### src/rtl/ctrl_ula_pkg.sv
// ----------------------------------------------------------------------------
// ctrl_ula_pkg
// Shared definitions for the execute-stage ALU controller: default sizing,
// opcode constants, instruction field positions, FSM state encoding and small
// opcode classification helpers. The ALU instance takes its op codes from the
// same constants, so both sides always agree on the encoding.
// ----------------------------------------------------------------------------
package ctrl_ula_pkg;

    localparam int DATA_W_DEF      = 8;
    localparam int NREG_DEF        = 4;
    localparam int EXEC_CYCLES_DEF = 2;

    // Register address fields in the instruction are fixed at 2 bits.
    localparam int REG_AW = 2;

    // Opcode constants; 8..F are illegal.
    localparam logic [3:0] OPC_NOP = 4'h0;
    localparam logic [3:0] OPC_ADD = 4'h1;
    localparam logic [3:0] OPC_SUB = 4'h2;
    localparam logic [3:0] OPC_AND = 4'h3;
    localparam logic [3:0] OPC_OR  = 4'h4;
    localparam logic [3:0] OPC_NOT = 4'h5;
    localparam logic [3:0] OPC_XOR = 4'h6;
    localparam logic [3:0] OPC_LDI = 4'h7;

    // Instruction field positions (LSB of each field).
    localparam int OPC_LSB = 12;
    localparam int RD_LSB  = 10;
    localparam int RS_LSB  = 8;
    localparam int RT_LSB  = 6;

    typedef enum logic [1:0] {
        ST_IDLE   = 2'd0,
        ST_DECODE = 2'd1,
        ST_EXEC   = 2'd2,
        ST_WB     = 2'd3
    } state_e;

    // Opcodes that go through the ALU and therefore need the EXEC state.
    function automatic logic isAluOp(input logic [3:0] opc);
        return (opc >= OPC_ADD) && (opc <= OPC_XOR);
    endfunction

    // Anything with the top bit set is outside the defined opcode space.
    function automatic logic isIllegal(input logic [3:0] opc);
        return opc[3];
    endfunction

endpackage

### src/rtl/ctrl_ula_banco_reg.sv
// ----------------------------------------------------------------------------
// ctrl_ula_banco_reg
// NREG x DATA_W register bank for the ALU controller. Two asynchronous read
// ports feed the ALU operands, a third asynchronous port serves debug reads,
// and a single synchronous write port handles write-back. R0 is an ordinary
// writable register.
// Ports:
//   clk_i      rising-edge clock
//   rst_ni     asynchronous active-low clear of all registers
//   we_i       write enable
//   waddr_i    write address
//   wdata_i    write data
//   raddrA_i   read port A address   -> rdataA_o
//   raddrB_i   read port B address   -> rdataB_o
//   dbgSel_i   debug read address    -> dbgData_o
// ----------------------------------------------------------------------------
module ctrl_ula_banco_reg
    import ctrl_ula_pkg::*;
#(
    parameter int DATA_W = DATA_W_DEF,
    parameter int NREG   = NREG_DEF
) (
    input  logic              clk_i,
    input  logic              rst_ni,
    input  logic              we_i,
    input  logic [REG_AW-1:0] waddr_i,
    input  logic [DATA_W-1:0] wdata_i,
    input  logic [REG_AW-1:0] raddrA_i,
    output logic [DATA_W-1:0] rdataA_o,
    input  logic [REG_AW-1:0] raddrB_i,
    output logic [DATA_W-1:0] rdataB_o,
    input  logic [REG_AW-1:0] dbgSel_i,
    output logic [DATA_W-1:0] dbgData_o
);

    logic [DATA_W-1:0] regs_q [NREG];

    always_ff @(posedge clk_i or negedge rst_ni) begin
        if (!rst_ni) begin
            for (int i = 0; i < NREG; i++) begin
                regs_q[i] <= '0;
            end
        end else if (we_i) begin
            regs_q[waddr_i] <= wdata_i;
        end
    end

    assign rdataA_o  = regs_q[raddrA_i];
    assign rdataB_o  = regs_q[raddrB_i];
    assign dbgData_o = regs_q[dbgSel_i];

endmodule

### src/rtl/ctrl_ula.sv
// ----------------------------------------------------------------------------
// ctrl_ula
// Execute-stage controller for the 8-bit ALU. Accepts one 16-bit instruction
// per handshake, reads operands from the internal register bank, presents
// a/b/op to the ALU for EXEC_CYCLES cycles, captures the result, writes it
// back and updates the sticky carry/sign flags.
// Ports:
//   clk, rst (async active-low)
//   instr_valid/instr/instr_ready   upstream instruction handshake
//   alu_a/alu_b/alu_op              ALU operands and op code (op 0 outside EXEC)
//   alu_out/alu_carry/alu_sinal     ALU result and status
//   result, flag_carry, flag_sinal  last write-back value and sticky flags
//   done, illegal                   one-cycle completion / rejection pulses
//   dbg_sel/dbg_data                combinational debug register read
// ----------------------------------------------------------------------------
module ctrl_ula
    import ctrl_ula_pkg::*;
#(
    parameter int DATA_W      = DATA_W_DEF,
    parameter int NREG        = NREG_DEF,
    parameter int EXEC_CYCLES = EXEC_CYCLES_DEF
) (
    input  logic              clk,
    input  logic              rst,
    input  logic              instr_valid,
    input  logic [15:0]       instr,
    output logic              instr_ready,
    output logic [DATA_W-1:0] alu_a,
    output logic [DATA_W-1:0] alu_b,
    output logic [3:0]        alu_op,
    input  logic [DATA_W-1:0] alu_out,
    input  logic              alu_carry,
    input  logic              alu_sinal,
    output logic [DATA_W-1:0] result,
    output logic              flag_carry,
    output logic              flag_sinal,
    output logic              done,
    output logic              illegal,
    input  logic [1:0]        dbg_sel,
    output logic [DATA_W-1:0] dbg_data
);

    localparam int CW = $clog2(EXEC_CYCLES + 1);

    state_e            state_q, state_d;
    logic [15:0]       instr_q;
    logic [DATA_W-1:0] aluA_q, aluB_q, aluRes_q, result_q;
    logic              aluCarry_q, aluSinal_q;
    logic              flagCarry_q, flagSinal_q;
    logic              done_q, illegal_q, illegalPend_q;
    logic [CW-1:0]     cnt_q;

    logic [3:0]        opc;
    logic [REG_AW-1:0] rd, rs, rt;
    logic [7:0]        imm;
    logic [DATA_W-1:0] rdA, rdB;
    logic              accept;
    logic              wbWe;
    logic [DATA_W-1:0] wbData;

    assign opc    = instr_q[OPC_LSB +: 4];
    assign rd     = instr_q[RD_LSB +: REG_AW];
    assign rs     = instr_q[RS_LSB +: REG_AW];
    assign rt     = instr_q[RT_LSB +: REG_AW];
    assign imm    = instr_q[7:0];
    assign accept = instr_valid && (state_q == ST_IDLE);

    ctrl_ula_banco_reg #(
        .DATA_W (DATA_W),
        .NREG   (NREG)
    ) uBanco (
        .clk_i     (clk),
        .rst_ni    (rst),
        .we_i      (wbWe),
        .waddr_i   (rd),
        .wdata_i   (wbData),
        .raddrA_i  (rs),
        .rdataA_o  (rdA),
        .raddrB_i  (rt),
        .rdataB_o  (rdB),
        .dbgSel_i  (dbg_sel),
        .dbgData_o (dbg_data)
    );

    // State register.
    always_ff @(posedge clk or negedge rst) begin
        if (!rst) begin
            state_q <= ST_IDLE;
        end else begin
            state_q <= state_d;
        end
    end

    // Next-state logic: illegal opcodes bail straight back to IDLE from
    // DECODE, ALU ops spend EXEC_CYCLES in EXEC, NOP/LDI skip EXEC.
    always_comb begin
        state_d = state_q;
        case (state_q)
            ST_IDLE:   if (instr_valid) state_d = ST_DECODE;
            ST_DECODE: begin
                if (isIllegal(opc))    state_d = ST_IDLE;
                else if (isAluOp(opc)) state_d = ST_EXEC;
                else                   state_d = ST_WB;
            end
            ST_EXEC:   if (cnt_q == CW'(EXEC_CYCLES - 1)) state_d = ST_WB;
            ST_WB:     state_d = ST_IDLE;
            default:   state_d = ST_IDLE;
        endcase
    end

    // Output logic: handshake, ALU op qualification and write-back selection.
    // Illegal opcodes never reach WB, so only NOP suppresses the write.
    always_comb begin
        instr_ready = (state_q == ST_IDLE);
        alu_op      = (state_q == ST_EXEC) ? opc : 4'h0;
        wbWe        = (state_q == ST_WB) && (opc != OPC_NOP);
        wbData      = (opc == OPC_LDI) ? DATA_W'(imm) : aluRes_q;
    end

    // Datapath registers. Operands are latched on leaving DECODE so that rd
    // may alias rs/rt. The ALU result is sampled every EXEC cycle, so the
    // value kept is the one from the last cycle, after the clocked subtract
    // path has settled. The illegal pulse is delayed one cycle so that it
    // appears with the same accept-to-pulse latency as a NOP's done.
    always_ff @(posedge clk or negedge rst) begin
        if (!rst) begin
            instr_q       <= '0;
            aluA_q        <= '0;
            aluB_q        <= '0;
            aluRes_q      <= '0;
            aluCarry_q    <= 1'b0;
            aluSinal_q    <= 1'b0;
            result_q      <= '0;
            flagCarry_q   <= 1'b0;
            flagSinal_q   <= 1'b0;
            done_q        <= 1'b0;
            illegalPend_q <= 1'b0;
            illegal_q     <= 1'b0;
            cnt_q         <= '0;
        end else begin
            done_q        <= (state_q == ST_WB);
            illegalPend_q <= (state_q == ST_DECODE) && isIllegal(opc);
            illegal_q     <= illegalPend_q;
            if (accept) begin
                instr_q <= instr;
            end
            if (state_q == ST_DECODE) begin
                aluA_q <= rdA;
                aluB_q <= rdB;
                cnt_q  <= '0;
            end
            if (state_q == ST_EXEC) begin
                cnt_q      <= cnt_q + CW'(1);
                aluRes_q   <= alu_out;
                aluCarry_q <= alu_carry;
                aluSinal_q <= alu_sinal;
            end
            if (wbWe) begin
                result_q <= wbData;
                if (opc == OPC_ADD) flagCarry_q <= aluCarry_q;
                if (opc == OPC_SUB) flagSinal_q <= aluSinal_q;
            end
        end
    end

    assign alu_a      = aluA_q;
    assign alu_b      = aluB_q;
    assign result     = result_q;
    assign flag_carry = flagCarry_q;
    assign flag_sinal = flagSinal_q;
    assign done       = done_q;
    assign illegal    = illegal_q;

endmodule
### config.mk
export PLATFORM = ihp-sg13g2
export DESIGN_NAME = ctrl_ula
export DESIGN_NICKNAME = d
export VERILOG_FILES = /design/src/rtl/ctrl_ula_pkg.sv /design/src/rtl/ctrl_ula_banco_reg.sv /design/src/rtl/ctrl_ula.sv
export SDC_FILE = /design/constraint.sdc
export NUM_CORES = 1
export LEC_CHECK = 0
export ABC_AREA = 1
export BUFFER_PORTS_ARGS = -buffer_cell sg13g2_buf_2
export CORE_MARGIN = 35
export CORE_UTILIZATION = 27
export CTS_BUF_LIST = sg13g2_buf_8
export DETAILED_ROUTE_END_ITERATION = 7
export GPL_TIMING_DRIVEN = 0
export HOLD_SLACK_MARGIN = 0.05
export PLACE_DENSITY = 0.43
export SETUP_SLACK_MARGIN = 0.2
export SYNTH_ARGS = -nofsm -noshare
export SYNTH_HDL_FRONTEND = slang
export SYNTH_HIERARCHICAL = 1
export SYNTH_SLANG_ARGS = --single-unit
### constraint.sdc
create_clock -name clk -period 1.1 [get_ports clk]
set_input_delay 0.33 -clock clk [delete_from_list [all_inputs] [get_ports clk]]
set_output_delay 0.33 -clock clk [all_outputs]
set_load 0.005 [all_outputs]
==> metrics.yaml, run 1 <==
placed_design:
  port_buffers: 69
  dp_slack_ns: -0.256
  gp_congestion: 0.522
  dp_hpwl_um: 18000
floorplan:
  die_h_um: 252
  io_pins: 72
  start_util: 0.277
  die_w_um: 252
  row_count: 47
  dieArea_sq_mm: 0.0638
  design.core.area_sq_mm: 0.0324
  tap-cell-count: 0
detailed_routing:
  wl_per_cell_um: 29.4
  wl_metal2_um: 12200
  initialDrtViolationCount: 189
  drt_wl_total_um: 23900
  route.detailed.drc: 0
  via_per_inst: 5.47
  drtAntennaViolNets: 0
  dr_wl_metal4_um: 330
  dr_wl_metal3_um: 11300
  vias: 4439
  drtPass1Iterations: 4
run_status:
  violations: "max-fanout violations, negative setup slack"
  status: "complete, but fails checks"
layout:
  diodes: 0
  fin_nets: 830
  nFillCells: 2095
  post-route-util: 0.385
  syn_to_final_growth_pct: 38.6
  drive_above_1_share: 0.448
global_route:
  antenna_found_initial: 0
  grt_max_degree: 17
  grt_overflow: 0
  grt_use_total: 0.0490
  grt_pass1_vias: 4753
  grt_pass1_wl_um: 35000
synth:
  ys_seq_area_frac: 0.496
  syn_nets: 646
  yosysWarnings: 4
  avgSynthCellArea_sq_um: 14.6
  synthCells: 615
  yosys.cell_types.count: 21
  syn_area_sq_mm: 0.00899
  ys_ff_latch: 91
critical_path:
  worstSetupEndpointType: "flop"
  cp_slowest_cell: "dfrbpq_2"
  rrSetupSlack_ns: -0.13
  rr_endpoint: "cnt_q[0]"
  cp_top_family: "buffers and inverters"
  r2r_start: "state_q[1]"
  max_stage_delay_ns: 0.20
  path_max_fanout: 3
  cp-start-kind: "flop"
  reg2reg_depth: 14
  path_buf_inv: 12
  crit_type: "flop to flop"
  crit_chain: "inv_4 > nor2_2 > inv_2 > buf_1 > buf_1 > buf_1 > buf_1 > buf_2 > buf_2 > buf_2 > buf_1 > buf_1 > buf_1 > o21ai_1"
  cp.arrival_ns: 1.33
  required_ns: 1.20
  crit_top_cell: "buf_1"
clocking:
  cts_inserted_buffers: 17
  path_clk_slew_ns: 0.03
  cts_buffer_depth: 2
  cts_sinks: 91
  cts_tree: "built"
  h-tree-depth: 4
  clock_latency_ns: 0.23
  cts-root-buf: "buf_8"
worst_hold_path:
  holdCritPathClass: "flop to flop"
  min_from: "illegalPend_q"
  holdPathStages: 0
  hold_path_end: "illegal"
pwr:
  power_leakage_nw: 1330
  power_density_mw_per_mm2: 1310
  p_total_mw: 16.4
  ir_worst_vdd_mv: 55.7
sta:
  fin_setup_tns_ns: -1.79
  fin_crit_ns: 1.23
  setup-violations-final: 42
  worst_slew_pin_slew_ns: 0.260
  drv_fanout: 1
  slew-limit-headroom: 0.896
  max_freq_mhz: 814
  fin_ws_ns: -0.128
  drv_slew: 0
  hold_viol: 0
  final.setup_skew_ns: 0.00512
  grt_setup_unrepaired: "true"
  fin_crit_sh: 1.12
flow_run:
  maxCapViolCount: 0
==> power by group <==
part           total, mW  internal (mW)  switching, mW
combinational       6.79           3.61           3.18
clock               2.09           1.17          0.922
sequential          7.50           6.65          0.849
total               16.4           11.4           4.96
==> per-stage QoR <==
step                hold WS, ns  cells  instance area [sq um]
floorplan                 0.184    615                   9080
global placement          0.187    684                   9710
detailed placement        0.188    722                   9980
CTS                       0.197    790                  11700
global route              0.201    812                  12500
finish                    0.195    812                  12500
==> cell usage after synthesis <==
master / number / area share
buf_1: 2 / 0.0016
a21oi_2: 1 / 0.0016
nand3_1: 34 / 0.034
o21ai_1: 5 / 0.0050
nor2b_1: 26 / 0.026
dfrbpq_1: 91 / 0.50
a21oi_1: 12 / 0.012
nand2b_1: 9 / 0.0091
buf_2: 5 / 0.0050
buf_8: 9 / 0.024
buf_4: 9 / 0.015
inv_2: 8 / 0.0065
nor2_1: 93 / 0.075
nor2_2: 7 / 0.0085
mux2_1: 30 / 0.061
xnor2_1: 1 / 0.0016
and2_1: 8 / 0.0081
nand2_1: 235 / 0.19
inv_4: 2 / 0.0024
inv_1: 25 / 0.015
nand2_2: 3 / 0.0036
==> placed cells by master, fill, tap and decap left out <==
| cell type | synthesis | routed |
|---|---|---|
| mux2_1 | 30 | 30 |
| nor2b_1 | 26 | 11 |
| nor2_1 | 93 | 32 |
| a21oi_2 | 1 | 7 |
| nor2_2 | 7 | 68 |
| nand3_1 | 34 | 34 |
| xnor2_1 | 1 | 1 |
| dfrbpq_1 | 91 | 58 |
| buf_4 | 9 | 8 |
| nor2b_2 | 0 | 15 |
| buf_16 | 0 | 18 |
| a21oi_1 | 12 | 6 |
| and2_1 | 8 | 1 |
| buf_2 | 5 | 82 |
| buf_8 | 9 | 45 |
| nand2b_1 | 9 | 9 |
| buf_1 | 2 | 54 |
| inv_8 | 0 | 3 |
| inv_4 | 2 | 8 |
| nand2_2 | 3 | 60 |
| nand2_1 | 235 | 178 |
| inv_1 | 25 | 29 |
| and2_2 | 0 | 7 |
| o21ai_1 | 5 | 5 |
| dfrbpq_2 | 0 | 33 |
| inv_2 | 8 | 10 |
==> worst max-delay path by stage <==
| stage | startpoint | end | slack, ns | cells past startpoint |
|---|---|---|---|---|
| 4_1_cts | dbg_sel[0] | dbg_data[5] | -0.07 | 8 |
| 5_1_grt | state_q[1] | cnt_q[0] | -0.21 | 14 |
| 3_3_place_gp | rst | uBanco/regs_q[16] | -0.67 | 1 |
| 3_5_place_dp | rst | uBanco/regs_q[28] | -0.26 | 4 |
| 6_report | state_q[1] | cnt_q[0] | -0.13 | 14 |
| 2_1_floorplan | state_q[0] | uBanco/regs_q[10] | 0.1 | 7 |
==> flip-flops by register name (all words and copies together) (netlist names), 2 cells and up <==
name           flops
alu_a              8
result             8
instr_q           16
cnt_q              2
state_q            2
alu_b              8
uBanco/regs_q     32
aluRes_q           8
==> final cells by class <==
type / instances / area, sq um / share of cell area
Buffer: 25 / 662 / 0.0531
Clock inverter: 15 / 81.6 / 0.00655
Clock buffer: 17 / 401 / 0.0322
Multi-Input combinational cell: 464 / 4440 / 0.357
Timing Repair Buffer: 165 / 2070 / 0.166
Inverter: 35 / 290 / 0.0233
Sequential cell: 91 / 4520 / 0.362
==> what timing repair did <==
action	4_1_cts	5_1_grt
gates resized for setup	180	126
hold buffers	0	0
setup buffers	36	22
pin swaps	41	25
endpoints found under the setup margin	102	108
==> per-layer routing <==
layer	part of all wire	global-route usage
Metal2	0.51	0.112
Metal3	0.47	0.0863
Metal4	0.014	0
Metal5	0	0
==> logic make-up (layout without fill, tap and decap cells) <==
logic type | count (synthesis) | in the layout | share of synthesized area
compound gates | 18 | 18 | 0.0188
xor+xnor | 1 | 1 | 0.00161
mux | 30 | 30 | 0.0605
simple gates | 415 | 415 | 0.355
flops | 91 | 91 | 0.496
buf+inv | 60 | 257 | 0.0688
Note: power is estimated with default switching activity, not from simulation.
==> inputs of run 2 (changes only) <==
PLACE_DENSITY = 0.42   (was 0.43)
clock period = 1.35 ns   (was 1.1 ns; I/O delays follow)
==> run 2 against run 1 <==
Against the previous run:
- the flow finishes with violations (max-fanout violations)
- fmax is 6.7% lower
- critical path depth unchanged
- combinational power is 37% lower
- first-iteration DRC count fell by 5.3%
- critical path type unchanged
- clock power down 22%
- sequential share of layout area increased by 3.8 points
- clock skew is 0.00079 ns lower
- worst setup slack better by 0.16 ns
- via count down 2.6%
==> metrics.yaml, run 2 (same netlist as run 1, synthesis figures left out) <==
floorplan:
  die_w_um: 252  # unchanged
  tap-cell-count: 0  # unchanged
  die_h_um: 252  # unchanged
  dieArea_sq_mm: 0.0638  # unchanged
  io_pins: 72  # unchanged
  row_count: 47  # unchanged
  start_util: 0.277  # unchanged
  design.core.area_sq_mm: 0.0324  # unchanged
sta:
  drv_slew: 0  # unchanged
  drv_fanout: 1  # unchanged
  max_freq_mhz: 760  # was 814 MHz
  final.setup_skew_ns: 0.00432  # was 0.00512 ns
  holdWs_ns: 0.194  # was 0.195 ns
  grt_setup_unrepaired: "true"  # unchanged
  hold_viol: 0  # unchanged
  slew-limit-headroom: 0.897  # was 0.896
  setup-violations-final: 0  # was 42
  fin_crit_ns: 1.32  # was 1.23 ns
  fin_crit_sh: 0.975  # was 1.12
  worst_slew_pin_slew_ns: 0.258  # was 0.260 ns
layout:
  nFillCells: 2157  # was 2095
  syn_to_final_growth_pct: 24.0  # was 38.6%
  diodes: 0  # unchanged
  fin_nets: 801  # was 830
  largest_register_ffs: 32  # unchanged
  drive_above_1_share: 0.294  # was 0.448
  reg_top3: "uBanco/regs_q x32, instr_q x16"  # unchanged
  layout_commonest_cell: "nand2_1"  # unchanged
  regMostFlops: "uBanco/regs_q"  # unchanged
  final_cell_mix: "nand2_1 (209), dfrbpq_1 (88), buf_2 (85)"  # was nand2_1 (178), buf_2 (82), nor2_2 (68)
pwr:
  p_sw_mw: 3.62  # was 4.96 mW
  p_total_mw: 11.9  # was 16.4 mW
  power_leakage_nw: 1380  # was 1330 nW
  p_clk_frac: 0.137  # was 0.128
  ir_worst_vdd_mv: 12.4  # was 55.7 mV
  netSwitchingFraction: 0.303  # was 0.302
  seqPwrFrac: 0.503  # was 0.458
  p_int_mw: 8.32  # was 11.4 mW
  power_frac_comb: 0.360  # was 0.415
  power_density_mw_per_mm2: 1070  # was 1310 mW/mm^2
run_status:
  status: "complete, but fails checks"  # unchanged
  violations: "max-fanout violations"  # was max-fanout violations, negative setup slack
global_route:
  grt_overflow: 0  # unchanged
  antenna_found_initial: 0  # unchanged
  grt_use_total: 0.0485  # was 0.0490
  grt_pass1_vias: 4516  # was 4753
  grt_max_degree: 17  # unchanged
  grt_pass1_wl_um: 34200  # was 35000 um
worst_hold_path:
  holdCritPathClass: "flop to flop"  # unchanged
critical_path:
  path_max_fanout: 5  # was 3
  worstSetupEndpointType: "flop"  # unchanged
  cp-start-kind: "flop"  # unchanged
  cp.arrival_ns: 1.41  # was 1.33 ns
  rrSetupSlack_ns: 0.03  # was -0.13 ns
  crit_type: "flop to flop"  # unchanged
  required_ns: 1.45  # was 1.20 ns
placed_design:
  gp_congestion: 0.522  # about the same
  port_buffers: 69  # unchanged
  dp_hpwl_um: 18300  # was 18000 um
flow_run:
  maxCapViolCount: 0  # unchanged
detailed_routing:
  route.detailed.drc: 0  # unchanged
  wl_metal2_um: 11600  # was 12200 um
  drtAntennaViolNets: 0  # unchanged
  drtPass1Iterations: 6  # was 4
  dr_wl_metal4_um: 701  # was 330 um
  dr_wl_metal3_um: 11300  # about the same
  wl_per_cell_um: 30.6  # was 29.4 um
  vias: 4324  # was 4439
  drt_wl_total_um: 23600  # was 23900 um
  via_per_inst: 5.59  # was 5.47
  initialDrtViolationCount: 179  # was 189
clocking:
  cts_tree: "built"  # unchanged
  cts-root-buf: "buf_8"  # unchanged
  path_clk_slew_ns: 0.03  # about the same
  cts_inserted_buffers: 17  # unchanged
  clock_latency_ns: 0.23  # about the same
  cts_buffer_depth: 2  # unchanged
  cts_sinks: 91  # unchanged
  h-tree-depth: 4  # unchanged
[run 2: critical path: stages (launching register included)]
cell and delay [ns]:
dfrbpq_2 0.20, nor2_2 0.08, inv_2 0.04, buf_1 0.06
buf_1 0.06, buf_1 0.07, buf_1 0.07, buf_1 0.06
buf_1 0.07, buf_2 0.07, buf_2 0.07, buf_2 0.08
buf_1 0.07, buf_1 0.07, o21ai_1 0.10
[run 2: repair_timing]
| action | in CTS | in global routing |
|---|---|---|
| hold buffers | 0 | 0 |
| resized for setup | 64 | 62 |
| pin swaps | 8 | 18 |
| setup buffers | 21 | 9 |
| endpoints found under the setup margin | 63 | 63 |
[run 2: worst paths after layout]
path                                    start             to  cells past startpoint
worst max register to register     state_q[0]       cnt_q[0]                     14
worst min register to register  illegalPend_q        illegal                      0
max in group asynchronous                 rst  illegalPend_q                      5
worst min-delay path            illegalPend_q        illegal                      0
min in group asynchronous                 rst       alu_a[4]                      3
worst max-delay path               state_q[0]       cnt_q[0]                     14
[run 2: power by group through the flow]
stage | Clock (mW) | Sequential (mW) | Combinational [mW]
after global routing | 1.77 | 6.11 | 4.83
final | 1.64 | 6.00 | 4.30
after floorplan | 0 | 5.76 | 2.56
after detailed placement | 0 | 6.04 | 3.95
after CTS | 1.68 | 6.02 | 4.17
after global placement | 0 | 6.03 | 3.78
[run 2: through the flow]
stage | cell area (sq um) | utilization | std cells | setup slack (ns) | setup TNS, ns
2_1_floorplan | 8990 | - | 615 | 0.211 | 0
3_3_place_gp | 9620 | 0.297 | 684 | -0.510 | -42.02
3_5_place_dp | 9890 | 0.305 | 721 | -0.272 | -4.57
4_1_cts | 10800 | 0.333 | 764 | 0.0338 | 0
5_1_grt | 11200 | 0.344 | 773 | -0.0438 | -0.0438
6_report | 11200 | 0.344 | 773 | 0.0340 | 0
[run 2: metal layers]
| layer | up-vias | GRT usage | share of wire |
|---|---|---|---|
| Metal3 | 88 | 0.0846 | 0.48 |
| Metal4 | 0 | 0.000132 | 0.030 |
| Metal1 | 2295 | - | - |
| Metal2 | 1941 | 0.112 | 0.49 |
| Metal5 | - | 0 | 0 |
[run 2: area by class of cell]
class                   count  area, sq um  share of cell area
plain buffers              25          503              0.0451
clock buffers              17          401              0.0360
clock inverters             5         27.2             0.00244
inverters                  35          234              0.0210
multi-input cells         464         4140               0.371
flip-flops and latches     91         4460               0.400
repair buffers            136         1390               0.124
==> inputs of run 3 (changes only) <==
CORE_ASPECT_RATIO = 2   (was unset)
CORE_UTILIZATION = 40   (was 27)
PLACE_DENSITY = 0.58   (was 0.42)
==> run 3 against run 2 <==
Against the previous run:
- the flow still finishes with violations (max-fanout violations)
- sequential share of layout area fell by 0.33 points
- critical path depth up 1
- die area fell by 22%
- largest cell class unchanged
- largest power group unchanged
==> metrics.yaml, run 3 (same netlist as run 1, synthesis figures left out) <==
critical_path:
  crit_top_cell: "buf_1"  # unchanged
  cp-start-kind: "flop"  # unchanged
  r2r_start: "state_q[1]"  # was state_q[0]
  crit_type: "flop to flop"  # unchanged
  crit_chain: "inv_4 > nor2_2 > inv_2 > buf_1 > buf_1 > buf_1 > buf_1 > buf_1 > buf_1 > buf_1 > buf_2 > buf_1 > buf_1 > buf_2 > o21ai_1"  # was nor2_2 > inv_2 > buf_1 > buf_1 > buf_1 > buf_1 > buf_1 > buf_1 > buf_2 > buf_2 > buf_2 > buf_1 > buf_1 > o21ai_1
  rrSetupSlack_ns: 0.03  # about the same
  max_stage_delay_ns: 0.20  # about the same
  worstSetupEndpointType: "flop"  # unchanged
  cp.arrival_ns: 1.42  # was 1.41 ns
  required_ns: 1.44  # was 1.45 ns
  crit_end: "cnt_q[0]"  # unchanged
  rr_endpoint: "cnt_q[0]"  # unchanged
  path_max_fanout: 2  # was 5
  cp_slowest_cell: "dfrbpq_2"  # unchanged
  reg2reg_depth: 15  # was 14
  critPathLaunch: "state_q[1]"  # was state_q[0]
floorplan:
  dieArea_sq_mm: 0.0496  # was 0.0638 sq mm
  row_count: 55  # was 47
  start_util: 0.410  # was 0.277
  die_w_um: 176  # was 252 um
  design.core.area_sq_mm: 0.0220  # was 0.0324 sq mm
  tap-cell-count: 0  # unchanged
  io_pins: 72  # unchanged
  die_h_um: 282  # was 252 um
pwr:
  p_sw_mw: 3.49  # was 3.62 mW
  power_leakage_nw: 735  # was 1380 nW
  p_int_mw: 8.34  # was 8.32 mW
  power_density_mw_per_mm2: 1050  # was 1070 mW/mm^2
  ir_worst_vdd_mv: 14.3  # was 12.4 mV
  seqPwrFrac: 0.498  # was 0.503
  power_frac_comb: 0.365  # was 0.360
  netSwitchingFraction: 0.295  # was 0.303
  p_clk_frac: 0.137  # about the same
detailed_routing:
  wl_per_cell_um: 28.6  # was 30.6 um
  drt_wl_total_um: 22400  # was 23600 um
  drtPass1Iterations: 5  # was 6
  initialDrtViolationCount: 285  # was 179
  drtAntennaViolNets: 0  # unchanged
  vias: 4466  # was 4324
  route.detailed.drc: 0  # unchanged
  via_per_inst: 5.72  # was 5.59
layout:
  post-route-util: 0.512  # was 0.344
  multiInputGateArea_sq_mm: 0.00408  # was 0.00414 sq mm
  drive_above_1_share: 0.275  # was 0.294
  seq_area_sq_mm: 0.00446  # about the same
  layout_commonest_cell: "nand2_1"  # unchanged
  nFillCells: 1319  # was 2157
  fin_cells: 781  # was 773
  regMostFlops: "uBanco/regs_q"  # unchanged
  largest_register_ffs: 32  # unchanged
  diodes: 0  # unchanged
  reg_top3: "uBanco/regs_q x32, instr_q x16"  # unchanged
  final_cell_mix: "nand2_1 (216), buf_2 (91), dfrbpq_1 (89)"  # was nand2_1 (209), dfrbpq_1 (88), buf_2 (85)
  fin_nets: 809  # was 801
  syn_to_final_growth_pct: 25.0  # was 24.0%
sta:
  final.setup_skew_ns: 0.00630  # was 0.00432 ns
  drv_fanout: 1  # unchanged
  worst_slew_pin_slew_ns: 0.255  # was 0.258 ns
  fin_crit_ns: 1.32  # about the same
  max_freq_mhz: 755  # was 760 MHz
  slew-limit-headroom: 0.898  # was 0.897
  drv_slew: 0  # unchanged
  fin_crit_sh: 0.981  # was 0.975
  setup-violations-final: 0  # unchanged
  hold_viol: 0  # unchanged
  grt_setup_unrepaired: "true"  # unchanged
global_route:
  grt_pass1_wl_um: 33000  # was 34200 um
  antenna_found_initial: 0  # unchanged
  grt_max_degree: 17  # unchanged
  gr-usage-metal3: 0.0830  # was 0.0846
  globalRoutemetal4Util: 0.00454  # was 0.000132
  grt_pass1_vias: 4364  # was 4516
  grt_overflow: 0  # unchanged
  grt-busiest-layer: "Metal2"  # unchanged
  grt_use_total: 0.0608  # was 0.0485
  use_metal2: 0.164  # was 0.112
clocking:
  path_clk_slew_ns: 0.03  # about the same
  ctsHoldBuffers: 0  # unchanged
  cts-root-buf: "buf_8"  # unchanged
  cts_tree: "built"  # unchanged
  cts_buffer_depth: 2  # unchanged
  h-tree-depth: 4  # unchanged
  clock_latency_ns: 0.23  # about the same
  cts_sinks: 91  # unchanged
  cts_inserted_buffers: 17  # unchanged
worst_hold_path:
  min_from: "illegalPend_q"  # unchanged
  holdCritPathClass: "flop to flop"  # unchanged
placed_design:
  gp_congestion: 0.518  # was 0.522
  dp_hpwl_um: 17800  # was 18300 um
  dp_cells: 723  # was 721
  port_buffers: 69  # unchanged
flow_run:
  maxCapViolCount: 0  # unchanged
run_status:
  status: "complete, but fails checks"  # unchanged
  violations: "max-fanout violations"  # unchanged
## run 3: critical path: cells and delay by family (launching register included)
family	cells	cell delay, ns
compound gates	1	0.11
buf+inv	13	0.83
flops	1	0.20
simple gates	1	0.06
## run 3: routing by layer
metal	wire length, um	vias up
Metal1	-	2308
Metal3	8460	154
Metal4	1400	2
Metal5	0	-
Metal2	12500	2002
## run 3: power groups by stage
stage	clock, mW	combinational (mW)	sequential (mW)
floorplan	0	2.56	5.76
global placement	0	3.67	5.90
detailed placement	0	3.91	5.93
CTS	1.66	4.20	5.90
global route	1.76	4.80	6.00
finish	1.62	4.32	5.89
## run 3: worst min-delay path by stage
stage | cells after the start | to
3_3_place_gp | 0 | illegal
6_report | 0 | illegal
5_1_grt | 0 | illegal
3_5_place_dp | 0 | illegal
2_1_floorplan | 0 | illegal
4_1_cts | 0 | illegal
## run 3: what timing repair did
item | in CTS | in global routing
setup buffers | 28 | 8
gates resized for setup | 72 | 49
endpoints found under the setup margin | 91 | 65
pin swaps | 14 | 21
## run 3: metrics by stage
stage          cell area, sq um  worst slack [ns]  hold slack, ns  total power [mW]  setup TNS, ns
4_1_cts                   10900            0.0121           0.197              11.8              0
3_3_place_gp               9620            -0.432           0.185              9.57         -36.10
2_1_floorplan              8990             0.211           0.184              8.32              0
6_report                  11200            0.0256           0.195              11.8              0
3_5_place_dp               9900            -0.353           0.184              9.84         -11.40
5_1_grt                   11200           -0.0518           0.201              12.6        -0.0974
## run 3: cell type report
cell class / count / share of cell area
Buffer: 25 / 0.0468
Timing Repair Buffer: 144 / 0.134
Sequential cell: 91 / 0.397
Multi-Input combinational cell: 464 / 0.363
Clock buffer: 17 / 0.0357
Clock inverter: 5 / 0.00242
Inverter: 35 / 0.0215
